File: config.mk
export PLATFORM = asap7
export DESIGN_NAME = pipeline_hazard_ctrl_flat
export DESIGN_NICKNAME = d
export VERILOG_FILES = /design/src/rtl/pipeline_hazard_ctrl_if.sv /design/src/rtl/pipeline_hazard_ctrl.sv /design/src/flat_wrapper.sv
export SDC_FILE = /design/constraint.sdc
export NUM_CORES = 1
export LEC_CHECK = 0
export BUFFER_PORTS_ARGS = -buffer_cell BUFx2_ASAP7_75t_R
export CAP_MARGIN = 0
export CORE_MARGIN = 3
export CORE_UTILIZATION = 43
export CORNER = BC
export CTS_CLUSTER_SIZE = 10
export DETAILED_ROUTE_END_ITERATION = 10
export PLACE_DENSITY_LB_ADDON = 0.05
export RECOVER_POWER = 25
export REMOVE_ABC_BUFFERS = 1
export SLEW_MARGIN = 40
export SYNTH_ARGS = -nofsm -noshare
export SYNTH_HDL_FRONTEND = slang
export SYNTH_SLANG_ARGS = --single-unit
File: constraint.sdc
# times in ps, capacitances in fF
create_clock -name clk -period 395 [get_ports clk]
set_input_delay 39.5 -clock clk [delete_from_list [all_inputs] [get_ports clk]]
set_output_delay 39.5 -clock clk [all_outputs]
set_load 5 [all_outputs]
File: src/rtl/pipeline_hazard_ctrl_if.sv
// Hazard controller bundle: pipeline status in, stage enables/flushes and counters out.
interface pipeline_hazard_ctrl_if #(
    parameter int CNT_W = 32
);
    logic             mem_busy;
    logic             ex_div_start;
    logic             ex_branch_taken;
    logic             idex_mem_read;
    logic [4:0]       idex_rd;
    logic [4:0]       id_rs1;
    logic [4:0]       id_rs2;
    logic             id_use_rs1;
    logic             id_use_rs2;
    logic             pc_en;
    logic             ifid_en;
    logic             ifid_flush;
    logic             idex_en;
    logic             idex_flush;
    logic             exmem_en;
    logic             exmem_flush;
    logic             div_result_valid;
    logic [CNT_W-1:0] stall_count;
    logic [CNT_W-1:0] flush_count;

    // Pipeline datapath side: reports status, consumes controls.
    modport master (
        output mem_busy, ex_div_start, ex_branch_taken, idex_mem_read, idex_rd,
               id_rs1, id_rs2, id_use_rs1, id_use_rs2,
        input  pc_en, ifid_en, ifid_flush, idex_en, idex_flush, exmem_en,
               exmem_flush, div_result_valid, stall_count, flush_count
    );

    // Controller side.
    modport slave (
        input  mem_busy, ex_div_start, ex_branch_taken, idex_mem_read, idex_rd,
               id_rs1, id_rs2, id_use_rs1, id_use_rs2,
        output pc_en, ifid_en, ifid_flush, idex_en, idex_flush, exmem_en,
               exmem_flush, div_result_valid, stall_count, flush_count
    );
endinterface

File: src/rtl/pipeline_hazard_ctrl.sv
// Stall/flush controller for the five-stage pipeline. Priority per cycle:
// memory wait > divider occupancy > taken branch > load-use hazard.
module pipeline_hazard_ctrl #(
    parameter int DIV_CYCLES = 32,
    parameter int CNT_W      = 32
) (
    input  logic                   clk,
    input  logic                   reset,
    pipeline_hazard_ctrl_if.slave  hz
);
    typedef enum logic [1:0] {RUN, DIV, DIV_DONE} state_e;

    localparam int               DCW      = (DIV_CYCLES > 2) ? $clog2(DIV_CYCLES) : 1;
    localparam logic [DCW-1:0]   DIV_LOAD = DCW'(DIV_CYCLES - 2);

    state_e           state_q, state_d;
    logic [DCW-1:0]   cnt_q, cnt_d, cnt_dec;
    logic [CNT_W-1:0] stall_q, stall_d, flush_q, flush_d;

    logic load_use, br_flush;
    logic pc_en, ifid_en, ifid_flush, idex_en, idex_flush, exmem_en, exmem_flush, div_vld;

    // Decode hazards and next state; outputs depend on state and live inputs.
    always_comb begin
        load_use = hz.idex_mem_read && (hz.idex_rd != 5'd0) &&
                   ((hz.id_use_rs1 && (hz.id_rs1 == hz.idex_rd)) ||
                    (hz.id_use_rs2 && (hz.id_rs2 == hz.idex_rd)));
        // Divider countdown runs even while memory freezes the pipeline.
        cnt_dec     = (cnt_q == '0) ? '0 : cnt_q - 1'b1;
        cnt_d       = cnt_dec;
        state_d     = state_q;
        br_flush    = 1'b0;
        pc_en       = 1'b1;
        ifid_en     = 1'b1;
        ifid_flush  = 1'b0;
        idex_en     = 1'b1;
        idex_flush  = 1'b0;
        exmem_en    = 1'b1;
        exmem_flush = 1'b0;
        div_vld     = 1'b0;
        if (!reset) begin
            {pc_en, ifid_en, idex_en, exmem_en} = 4'b0000;
            {ifid_flush, idex_flush, exmem_flush} = 3'b111;
        end else if (hz.mem_busy) begin
            {pc_en, ifid_en, idex_en, exmem_en} = 4'b0000;
        end else begin
            unique case (state_q)
                RUN: begin
                    if (hz.ex_div_start) begin
                        {pc_en, ifid_en, idex_en} = 3'b000;
                        exmem_flush = 1'b1;
                        cnt_d       = DIV_LOAD;
                        // Two-cycle divide has no countdown phase.
                        state_d     = (DIV_LOAD == '0) ? DIV_DONE : DIV;
                    end else if (hz.ex_branch_taken) begin
                        // Branch squashes the younger consumer, so any load-use is moot.
                        ifid_flush = 1'b1;
                        idex_flush = 1'b1;
                        br_flush   = 1'b1;
                    end else if (load_use) begin
                        pc_en      = 1'b0;
                        ifid_en    = 1'b0;
                        idex_flush = 1'b1;
                    end
                end
                DIV: begin
                    {pc_en, ifid_en, idex_en} = 3'b000;
                    exmem_flush = 1'b1;
                    // Leave when the countdown lands on zero (or was already
                    // drained during a memory wait).
                    if (cnt_dec == '0) state_d = DIV_DONE;
                end
                DIV_DONE: begin
                    div_vld = 1'b1;
                    state_d = RUN;
                end
                default: state_d = RUN;
            endcase
        end
        stall_d = stall_q + {{(CNT_W-1){1'b0}}, ~pc_en};
        flush_d = flush_q + {{(CNT_W-1){1'b0}}, br_flush};
    end

    // State, divider countdown and performance counters.
    always_ff @(posedge clk or negedge reset) begin
        if (!reset) begin
            state_q <= RUN;
            cnt_q   <= '0;
            stall_q <= '0;
            flush_q <= '0;
        end else begin
            state_q <= state_d;
            cnt_q   <= cnt_d;
            stall_q <= stall_d;
            flush_q <= flush_d;
        end
    end

    assign hz.pc_en            = pc_en;
    assign hz.ifid_en          = ifid_en;
    assign hz.ifid_flush       = ifid_flush;
    assign hz.idex_en          = idex_en;
    assign hz.idex_flush       = idex_flush;
    assign hz.exmem_en         = exmem_en;
    assign hz.exmem_flush      = exmem_flush;
    assign hz.div_result_valid = div_vld;
    assign hz.stall_count      = stall_q;
    assign hz.flush_count      = flush_q;
endmodule

File: src/flat_wrapper.sv
// flat-port wrapper written by rule: the top's interface ports become plain ports
module pipeline_hazard_ctrl_flat 
#(
    parameter int DIV_CYCLES = 32,
    parameter int CNT_W      = 32
)
  (clk, reset, hz_mem_busy, hz_ex_div_start, hz_ex_branch_taken, hz_idex_mem_read, hz_idex_rd, hz_id_rs1, hz_id_rs2, hz_id_use_rs1, hz_id_use_rs2, hz_pc_en, hz_ifid_en, hz_ifid_flush, hz_idex_en, hz_idex_flush, hz_exmem_en, hz_exmem_flush, hz_div_result_valid, hz_stall_count, hz_flush_count);
  pipeline_hazard_ctrl_if #(.CNT_W(CNT_W)) hz_i ();
  input  logic clk;
  input  logic reset;
  input wire logic [$bits(hz_i.mem_busy)-1:0] hz_mem_busy;
  input wire logic [$bits(hz_i.ex_div_start)-1:0] hz_ex_div_start;
  input wire logic [$bits(hz_i.ex_branch_taken)-1:0] hz_ex_branch_taken;
  input wire logic [$bits(hz_i.idex_mem_read)-1:0] hz_idex_mem_read;
  input wire logic [$bits(hz_i.idex_rd)-1:0] hz_idex_rd;
  input wire logic [$bits(hz_i.id_rs1)-1:0] hz_id_rs1;
  input wire logic [$bits(hz_i.id_rs2)-1:0] hz_id_rs2;
  input wire logic [$bits(hz_i.id_use_rs1)-1:0] hz_id_use_rs1;
  input wire logic [$bits(hz_i.id_use_rs2)-1:0] hz_id_use_rs2;
  output wire logic [$bits(hz_i.pc_en)-1:0] hz_pc_en;
  output wire logic [$bits(hz_i.ifid_en)-1:0] hz_ifid_en;
  output wire logic [$bits(hz_i.ifid_flush)-1:0] hz_ifid_flush;
  output wire logic [$bits(hz_i.idex_en)-1:0] hz_idex_en;
  output wire logic [$bits(hz_i.idex_flush)-1:0] hz_idex_flush;
  output wire logic [$bits(hz_i.exmem_en)-1:0] hz_exmem_en;
  output wire logic [$bits(hz_i.exmem_flush)-1:0] hz_exmem_flush;
  output wire logic [$bits(hz_i.div_result_valid)-1:0] hz_div_result_valid;
  output wire logic [$bits(hz_i.stall_count)-1:0] hz_stall_count;
  output wire logic [$bits(hz_i.flush_count)-1:0] hz_flush_count;
  assign hz_i.mem_busy = hz_mem_busy;
  assign hz_i.ex_div_start = hz_ex_div_start;
  assign hz_i.ex_branch_taken = hz_ex_branch_taken;
  assign hz_i.idex_mem_read = hz_idex_mem_read;
  assign hz_i.idex_rd = hz_idex_rd;
  assign hz_i.id_rs1 = hz_id_rs1;
  assign hz_i.id_rs2 = hz_id_rs2;
  assign hz_i.id_use_rs1 = hz_id_use_rs1;
  assign hz_i.id_use_rs2 = hz_id_use_rs2;
  assign hz_pc_en = hz_i.pc_en;
  assign hz_ifid_en = hz_i.ifid_en;
  assign hz_ifid_flush = hz_i.ifid_flush;
  assign hz_idex_en = hz_i.idex_en;
  assign hz_idex_flush = hz_i.idex_flush;
  assign hz_exmem_en = hz_i.exmem_en;
  assign hz_exmem_flush = hz_i.exmem_flush;
  assign hz_div_result_valid = hz_i.div_result_valid;
  assign hz_stall_count = hz_i.stall_count;
  assign hz_flush_count = hz_i.flush_count;
  pipeline_hazard_ctrl #(.DIV_CYCLES(DIV_CYCLES), .CNT_W(CNT_W)) u_core (.clk(clk), .reset(reset), .hz(hz_i));
endmodule
==> results of run 1 <==
-- final timing paths --
kind	startpoint	endpoint	cells after the start
setup / recovery	u_core.state_q[0]$_DFFE_PN0P_	u_core.hz.flush_count[29]$_DFF_PN0_	8
hold / removal	reset	u_core.state_q[1]$_DFFE_PN0P_	3
setup reg to reg	u_core.state_q[0]$_DFFE_PN0P_	u_core.hz.flush_count[29]$_DFF_PN0_	8
hold reg to reg	u_core.hz.stall_count[22]$_DFF_PN0_	u_core.hz.stall_count[22]$_DFF_PN0_	1
max in group asynchronous	reset	u_core.hz.stall_count[8]$_DFF_PN0_	2
min in group asynchronous	reset	u_core.hz.flush_count[31]$_DFF_PN0_	2
-- flip-flops by register name (all words and copies together) (netlist names) --
signal / cells
u_core.hz.flush_count: 32
u_core.cnt_q: 5
u_core.state_q: 2
u_core.hz.stall_count: 32
-- cells in the mapped netlist (4+ instances only) --
master / n / area [um2]
OR5x1: 5 / 0.583
AND3x1: 9 / 0.787
AND2x2: 11 / 0.962
AND4x1: 4 / 0.408
XNOR2x2: 56 / 8.98
OR2x2: 7 / 0.612
OR4x2: 4 / 0.467
INVx1: 79 / 3.46
NAND2x1: 9 / 0.787
OR3x1: 25 / 2.19
OR4x1: 17 / 1.74
NOR2x1: 13 / 1.14
OAI21x1: 11 / 1.28
AO21x1: 8 / 0.700
DFFASRHQNx1: 71 / 26.9
-- cells by family after synthesis --
| group | count (synthesis) | synth area share (%) |
|---|---|---|
| DFF | 71 | 49.6 |
| other | 1 | 0.0806 |
| xor gates and xnor gates | 58 | 17.2 |
| buffers and inverters | 84 | 7.18 |
| AOI/OAI and AO/OA | 30 | 6.02 |
| and+or+nand+nor | 113 | 19.9 |
-- worst max-delay path, delay by kind of cell (launching register included) --
kind	cells	cell delay [ps]
flip-flops	1	55
XOR/XNOR	1	24
buffers and inverters	1	9
AND/OR/NAND/NOR	6	233
-- through the flow --
step                setup WS [ps]  total power, uW
floorplan                    74.0              498
global placement             58.6              560
detailed placement           55.9              561
CTS                          57.6              780
global route                 49.1              803
finish                       56.3              773
-- where the power goes --
| part | internal [uW] | switching (uW) | total [uW] |
|---|---|---|---|
| Sequential | 255 | 44.3 | 299 |
| Clock | 127 | 93.9 | 220 |
| Combinational | 115 | 139 | 253 |
-- per-layer routing --
layer | track usage, % | wire (um)
M5 | 1.99 | 57
M2 | 9.63 | 431
M3 | 8.42 | 498
M7 | 0 | 0
M4 | 3.89 | 186
M6 | 0 | 0
-- area by class of cell --
cell class / count / share of cell area [%]
clock inverters: 1 / 0.107
multi-input cells: 201 / 34.3
clock buffers: 14 / 2.82
repair buffers: 95 / 10.2
well taps: 80 / 3.42
tie cells: 71 / 4.55
inverters: 80 / 5.17
flip-flops and latches: 71 / 39.5
==> impl_metrics.env, run 1 <==
export IMPL_outcome="finished clean"
export IMPL_synth_cell_types=32
export IMPL_crit_required_ps=429
export IMPL_layout_min_cycle_time_ps=339
export IMPL_crit_path_max_fanout=8
export IMPL_rsz0062_at_grt="no"
export IMPL_ys_warn_count=1
export IMPL_drtIter0Drc=102
export IMPL_hpwl_um=960
export IMPL_max_freq_mhz=2950
export IMPL_cts_resized=0
export IMPL_initial_utilization_pct=44.9
export IMPL_layout_drive_gt1_share_pct=37.5
export IMPL_crit_type="reg2reg"
export IMPL_clock_tree_buffer_depth=2
export IMPL_area_delta_synth_final_pct=25.7
export IMPL_crit_path_start_kind="register"
export IMPL_via_per_inst=6.00
export IMPL_synthCells=357
export IMPL_routabilityCongestion=0.543
export IMPL_critical_path_arrival_ps=372
export IMPL_numCtsBuffers=9
export IMPL_maxSlewHeadroom_pct=26.4
export IMPL_ff_latch_area_um2=26.9
export IMPL_drt_total_wl_mm=1.17
export IMPL_postRouteAntennaNets=0
export IMPL_postPlaceCellArea_um2=66.3
export IMPL_ios=95
export IMPL_cts_sink_count=71
export IMPL_clkSlewWorstSetupHoldPaths_ps=16
export IMPL_syn_avg_cell_area_um2=0.152
export IMPL_cp_slowest_stage_delay_ps=55
export IMPL_fp_coreArea_um2=121
export IMPL_grt_pass1_wl_mm=1.83
export IMPL_irDropWorstVdd_uv=4790
export IMPL_wl_per_cell_um=1.92
export IMPL_rows=40
export IMPL_setup_tns_final_ps=0
export IMPL_crit_path_frequent_cell="OR4x2"
export IMPL_drv_slew=0
export IMPL_htreeDepth=3
export IMPL_cts_tree="built"
export IMPL_drt_pre_antenna_iters=4
export IMPL_hp_class="in2reg"
export IMPL_clkLatencyLatePin_ps=47
export IMPL_cellLeakagePower_uw=0.0377
export IMPL_r2r_slack_ps=56
export IMPL_instances_no_fill=613
export IMPL_final_util_pct=56.5
export IMPL_die_w_um=17.2
export IMPL_grt_overflow=0
export IMPL_nFillCells=680
export IMPL_powerDensity_nw_per_um2=11300
export IMPL_synth_seq_cells=71
export IMPL_layout_nets=552
export IMPL_die_h_um=17.2
export IMPL_worst_pin_slew_ps=236
export IMPL_setup_viol=0
export IMPL_async_flop_share_pct=100
export IMPL_fin_crit_sh_pct=85.7
export IMPL_drcViolationCount=0
export IMPL_dp_cells=598
export IMPL_cp_slowest_cell="DFFASRHQNx1"
export IMPL_ys_seq_area_share_pct=49.6
export IMPL_postCtsSetupRepairBufs=0
export IMPL_grt_total_usage_pct=4.82
export IMPL_holdBufCountCts=0
export IMPL_synth_ff_type="DFFASRHQNx1"
export IMPL_num_vias=3681
export IMPL_antenna_cells=0
export IMPL_final_common_cell="BUFx2"
export IMPL_portBuffers=94
export IMPL_dieArea_um2=297
export IMPL_clock_skew_ps=3.45
export IMPL_root_buffer="BUFx4"
export IMPL_layout_common_cells="96 x BUFx2, 79 x INVx1, 71 x DFFASRHQNx1, 71 x TIEHIx1, 56 x XNOR2x2"
export IMPL_path_cells="INVx3 -> OR4x2 -> OR5x2 -> OR4x2 -> OR4x2 -> OR5x1 -> NOR2x1 -> XNOR2x2"
export IMPL_crit_path_end_kind="register"
export IMPL_syn_cell_area_um2=54.3
export IMPL_drv_cap=0
export IMPL_hold_slack_ps=19.3
export IMPL_final_area_um2=68.2
export IMPL_hold_violations=0
export IMPL_grt_pass1_vias=3439
export IMPL_multiInputGateArea_um2=23.4
export IMPL_grt_max_degree=73
Note: power is estimated with default switching activity, not from simulation.
==> run 2, diff against run 1 <==
REMOVE_ABC_BUFFERS = unset   (was 1)
==> run 2 against run 1 <==
Net effect:
- sequential cell count did not move
- final cell count is 0.16% higher
- die area unchanged
- core utilization shrank 0.17 points
- largest power group unchanged
- largest cell class unchanged
- via count rose by 0.22%
- register-to-register slack about the same
- worst setup slack better by 0.58 ps
- hold slack better by 1.3 ps
- critical path depth did not move
- combinational power about the same
- sequential share of layout area grew 0.12 points
==> impl_metrics.env, run 2 (synthesis results as in run 1) <==
export IMPL_drv_slew=0
export IMPL_postRouteAntennaNets=0
export IMPL_area_delta_synth_final_pct=25.3
export IMPL_worst_pin_slew_ps=237
export IMPL_layout_common_cells="97 x BUFx2, 79 x INVx1, 71 x DFFASRHQNx1, 71 x TIEHIx1, 56 x XNOR2x2"
export IMPL_setup_tns_final_ps=0
export IMPL_cts_tree="built"
export IMPL_ios=95
export IMPL_cts_resized=0
export IMPL_clock_tree_buffer_depth=2
export IMPL_cellLeakagePower_uw=0.0374
export IMPL_root_buffer="BUFx4"
export IMPL_numCtsBuffers=9
export IMPL_crit_path_frequent_cell="OR4x2"
export IMPL_max_freq_mhz=2960
export IMPL_layout_nets=552
export IMPL_initial_utilization_pct=44.9
export IMPL_dieArea_um2=297
export IMPL_hp_class="in2reg"
export IMPL_path_cells="INVx3 -> OR4x2 -> OR5x2 -> OR4x2 -> OR4x2 -> OR5x1 -> NOR2x1 -> XNOR2x2"
export IMPL_antenna_cells=0
export IMPL_clkSlewWorstSetupHoldPaths_ps=16
export IMPL_grt_max_degree=73
export IMPL_ff_latch_area_um2=26.9
export IMPL_crit_type="reg2reg"
export IMPL_cp_slowest_cell="DFFASRHQNx1"
export IMPL_drt_pre_antenna_iters=2
export IMPL_holdBufCountCts=0
export IMPL_outcome="finished clean"
export IMPL_crit_path_start_kind="register"
export IMPL_fin_crit_sh_pct=85.6
export IMPL_layout_min_cycle_time_ps=338
export IMPL_postCtsSetupRepairBufs=0
export IMPL_cp_slowest_stage_delay_ps=56
export IMPL_irDropWorstVdd_uv=5220
export IMPL_via_per_inst=6.01
export IMPL_portBuffers=94
export IMPL_die_w_um=17.2
export IMPL_drtIter0Drc=54
export IMPL_die_h_um=17.2
export IMPL_htreeDepth=3
export IMPL_maxSlewHeadroom_pct=25.9
export IMPL_clkLatencyLatePin_ps=47
export IMPL_p_total_uw=751
export IMPL_drt_total_wl_mm=1.19
export IMPL_clock_skew_ps=2.53
export IMPL_grt_overflow=0
export IMPL_drcViolationCount=0
export IMPL_grt_total_usage_pct=4.89
export IMPL_rsz0062_at_grt="no"
export IMPL_grt_pass1_wl_mm=1.85
export IMPL_rows=40
export IMPL_routabilityCongestion=0.524
export IMPL_hold_violations=0
export IMPL_crit_required_ps=429
export IMPL_fp_coreArea_um2=121
export IMPL_critical_path_arrival_ps=372
export IMPL_num_vias=3689
export IMPL_layout_drive_gt1_share_pct=37.6
export IMPL_drv_cap=0
export IMPL_grt_pass1_vias=3501
export IMPL_nFillCells=715
export IMPL_hpwl_um=955
export IMPL_crit_path_max_fanout=8
export IMPL_setup_viol=0
export IMPL_crit_path_end_kind="register"
export IMPL_cts_sink_count=71
export IMPL_final_area_um2=68.0
export IMPL_wl_per_cell_um=1.93
export IMPL_multiInputGateArea_um2=23.4
export IMPL_postPlaceCellArea_um2=66.3
export IMPL_final_common_cell="BUFx2"
export IMPL_powerDensity_nw_per_um2=11000
run 2: changes by cell type in the layout (fill, tap and decap cells not counted), sizes merged:
cell / before / now
INV: 81 / 82
run 2: per-layer routing:
| metal | wire length [um] | track usage [%] | vias up |
|---|---|---|---|
| M1 | - | - | 1409 |
| M2 | 404 | 9.22 | 1999 |
| M3 | 552 | 9.42 | 188 |
| M4 | 125 | 2.59 | 89 |
| M5 | 102 | 2.84 | 4 |
| M6 | 0 | 0 | 0 |
| M7 | 0 | 0 | - |
run 2: stage by stage:
stage | util, % | instances | setup slack [ps] | hold WS (ps)
floorplan | - | 427 | 79.5 | 22.6
global placement | 54.9 | 598 | 57.4 | 41.2
detailed placement | 54.9 | 598 | 55.1 | 41.5
CTS | 56.4 | 614 | 58.0 | 20.7
global route | 56.3 | 614 | 50.6 | 19.8
finish | 56.3 | 614 | 56.9 | 20.6
run 2: worst paths after layout:
kind	depth (start not counted)	endpoint	slack, ps	from
setup / recovery	8	u_core.hz.flush_count[29]$_DFF_PN0_	57	u_core.state_q[0]$_DFFE_PN0P_
max in group asynchronous	2	u_core.cnt_q[4]$_DFF_PN0_	285	reset
hold reg to reg	1	u_core.hz.stall_count[22]$_DFF_PN0_	41	u_core.hz.stall_count[22]$_DFF_PN0_
min in group asynchronous	2	u_core.hz.stall_count[11]$_DFF_PN0_	61	reset
hold / removal	3	u_core.state_q[1]$_DFFE_PN0P_	21	reset
setup reg to reg	8	u_core.hz.flush_count[29]$_DFF_PN0_	57	u_core.state_q[0]$_DFFE_PN0P_
run 2: cell type report:
| type | instances | area share, % |
|---|---|---|
| inverter | 80 | 5.19 |
| clock buffer | 14 | 2.42 |
| tie | 71 | 4.57 |
| tap | 80 | 3.43 |
| sequential | 71 | 39.6 |
| timing repair buffer | 95 | 10.2 |
| multi-input combinational | 201 | 34.4 |
| clock inverter | 2 | 0.214 |
run 2: critical path: cells and delay by family (launching register included):
kind	cells	cell delay, ps
xor gates and xnor gates	1	24
buffers and inverters	1	9
DFF	1	56
and+or+nand+nor	6	232
run 2: where the power goes:
part / switching [uW] / internal, uW / leakage (uW) / total, uW
registers: 44.4 / 255 / 0.00798 / 299
logic: 139 / 115 / 0.0280 / 254
clock network: 94.8 / 103 / 0.00140 / 198
total: 278 / 472 / 0.0374 / 751
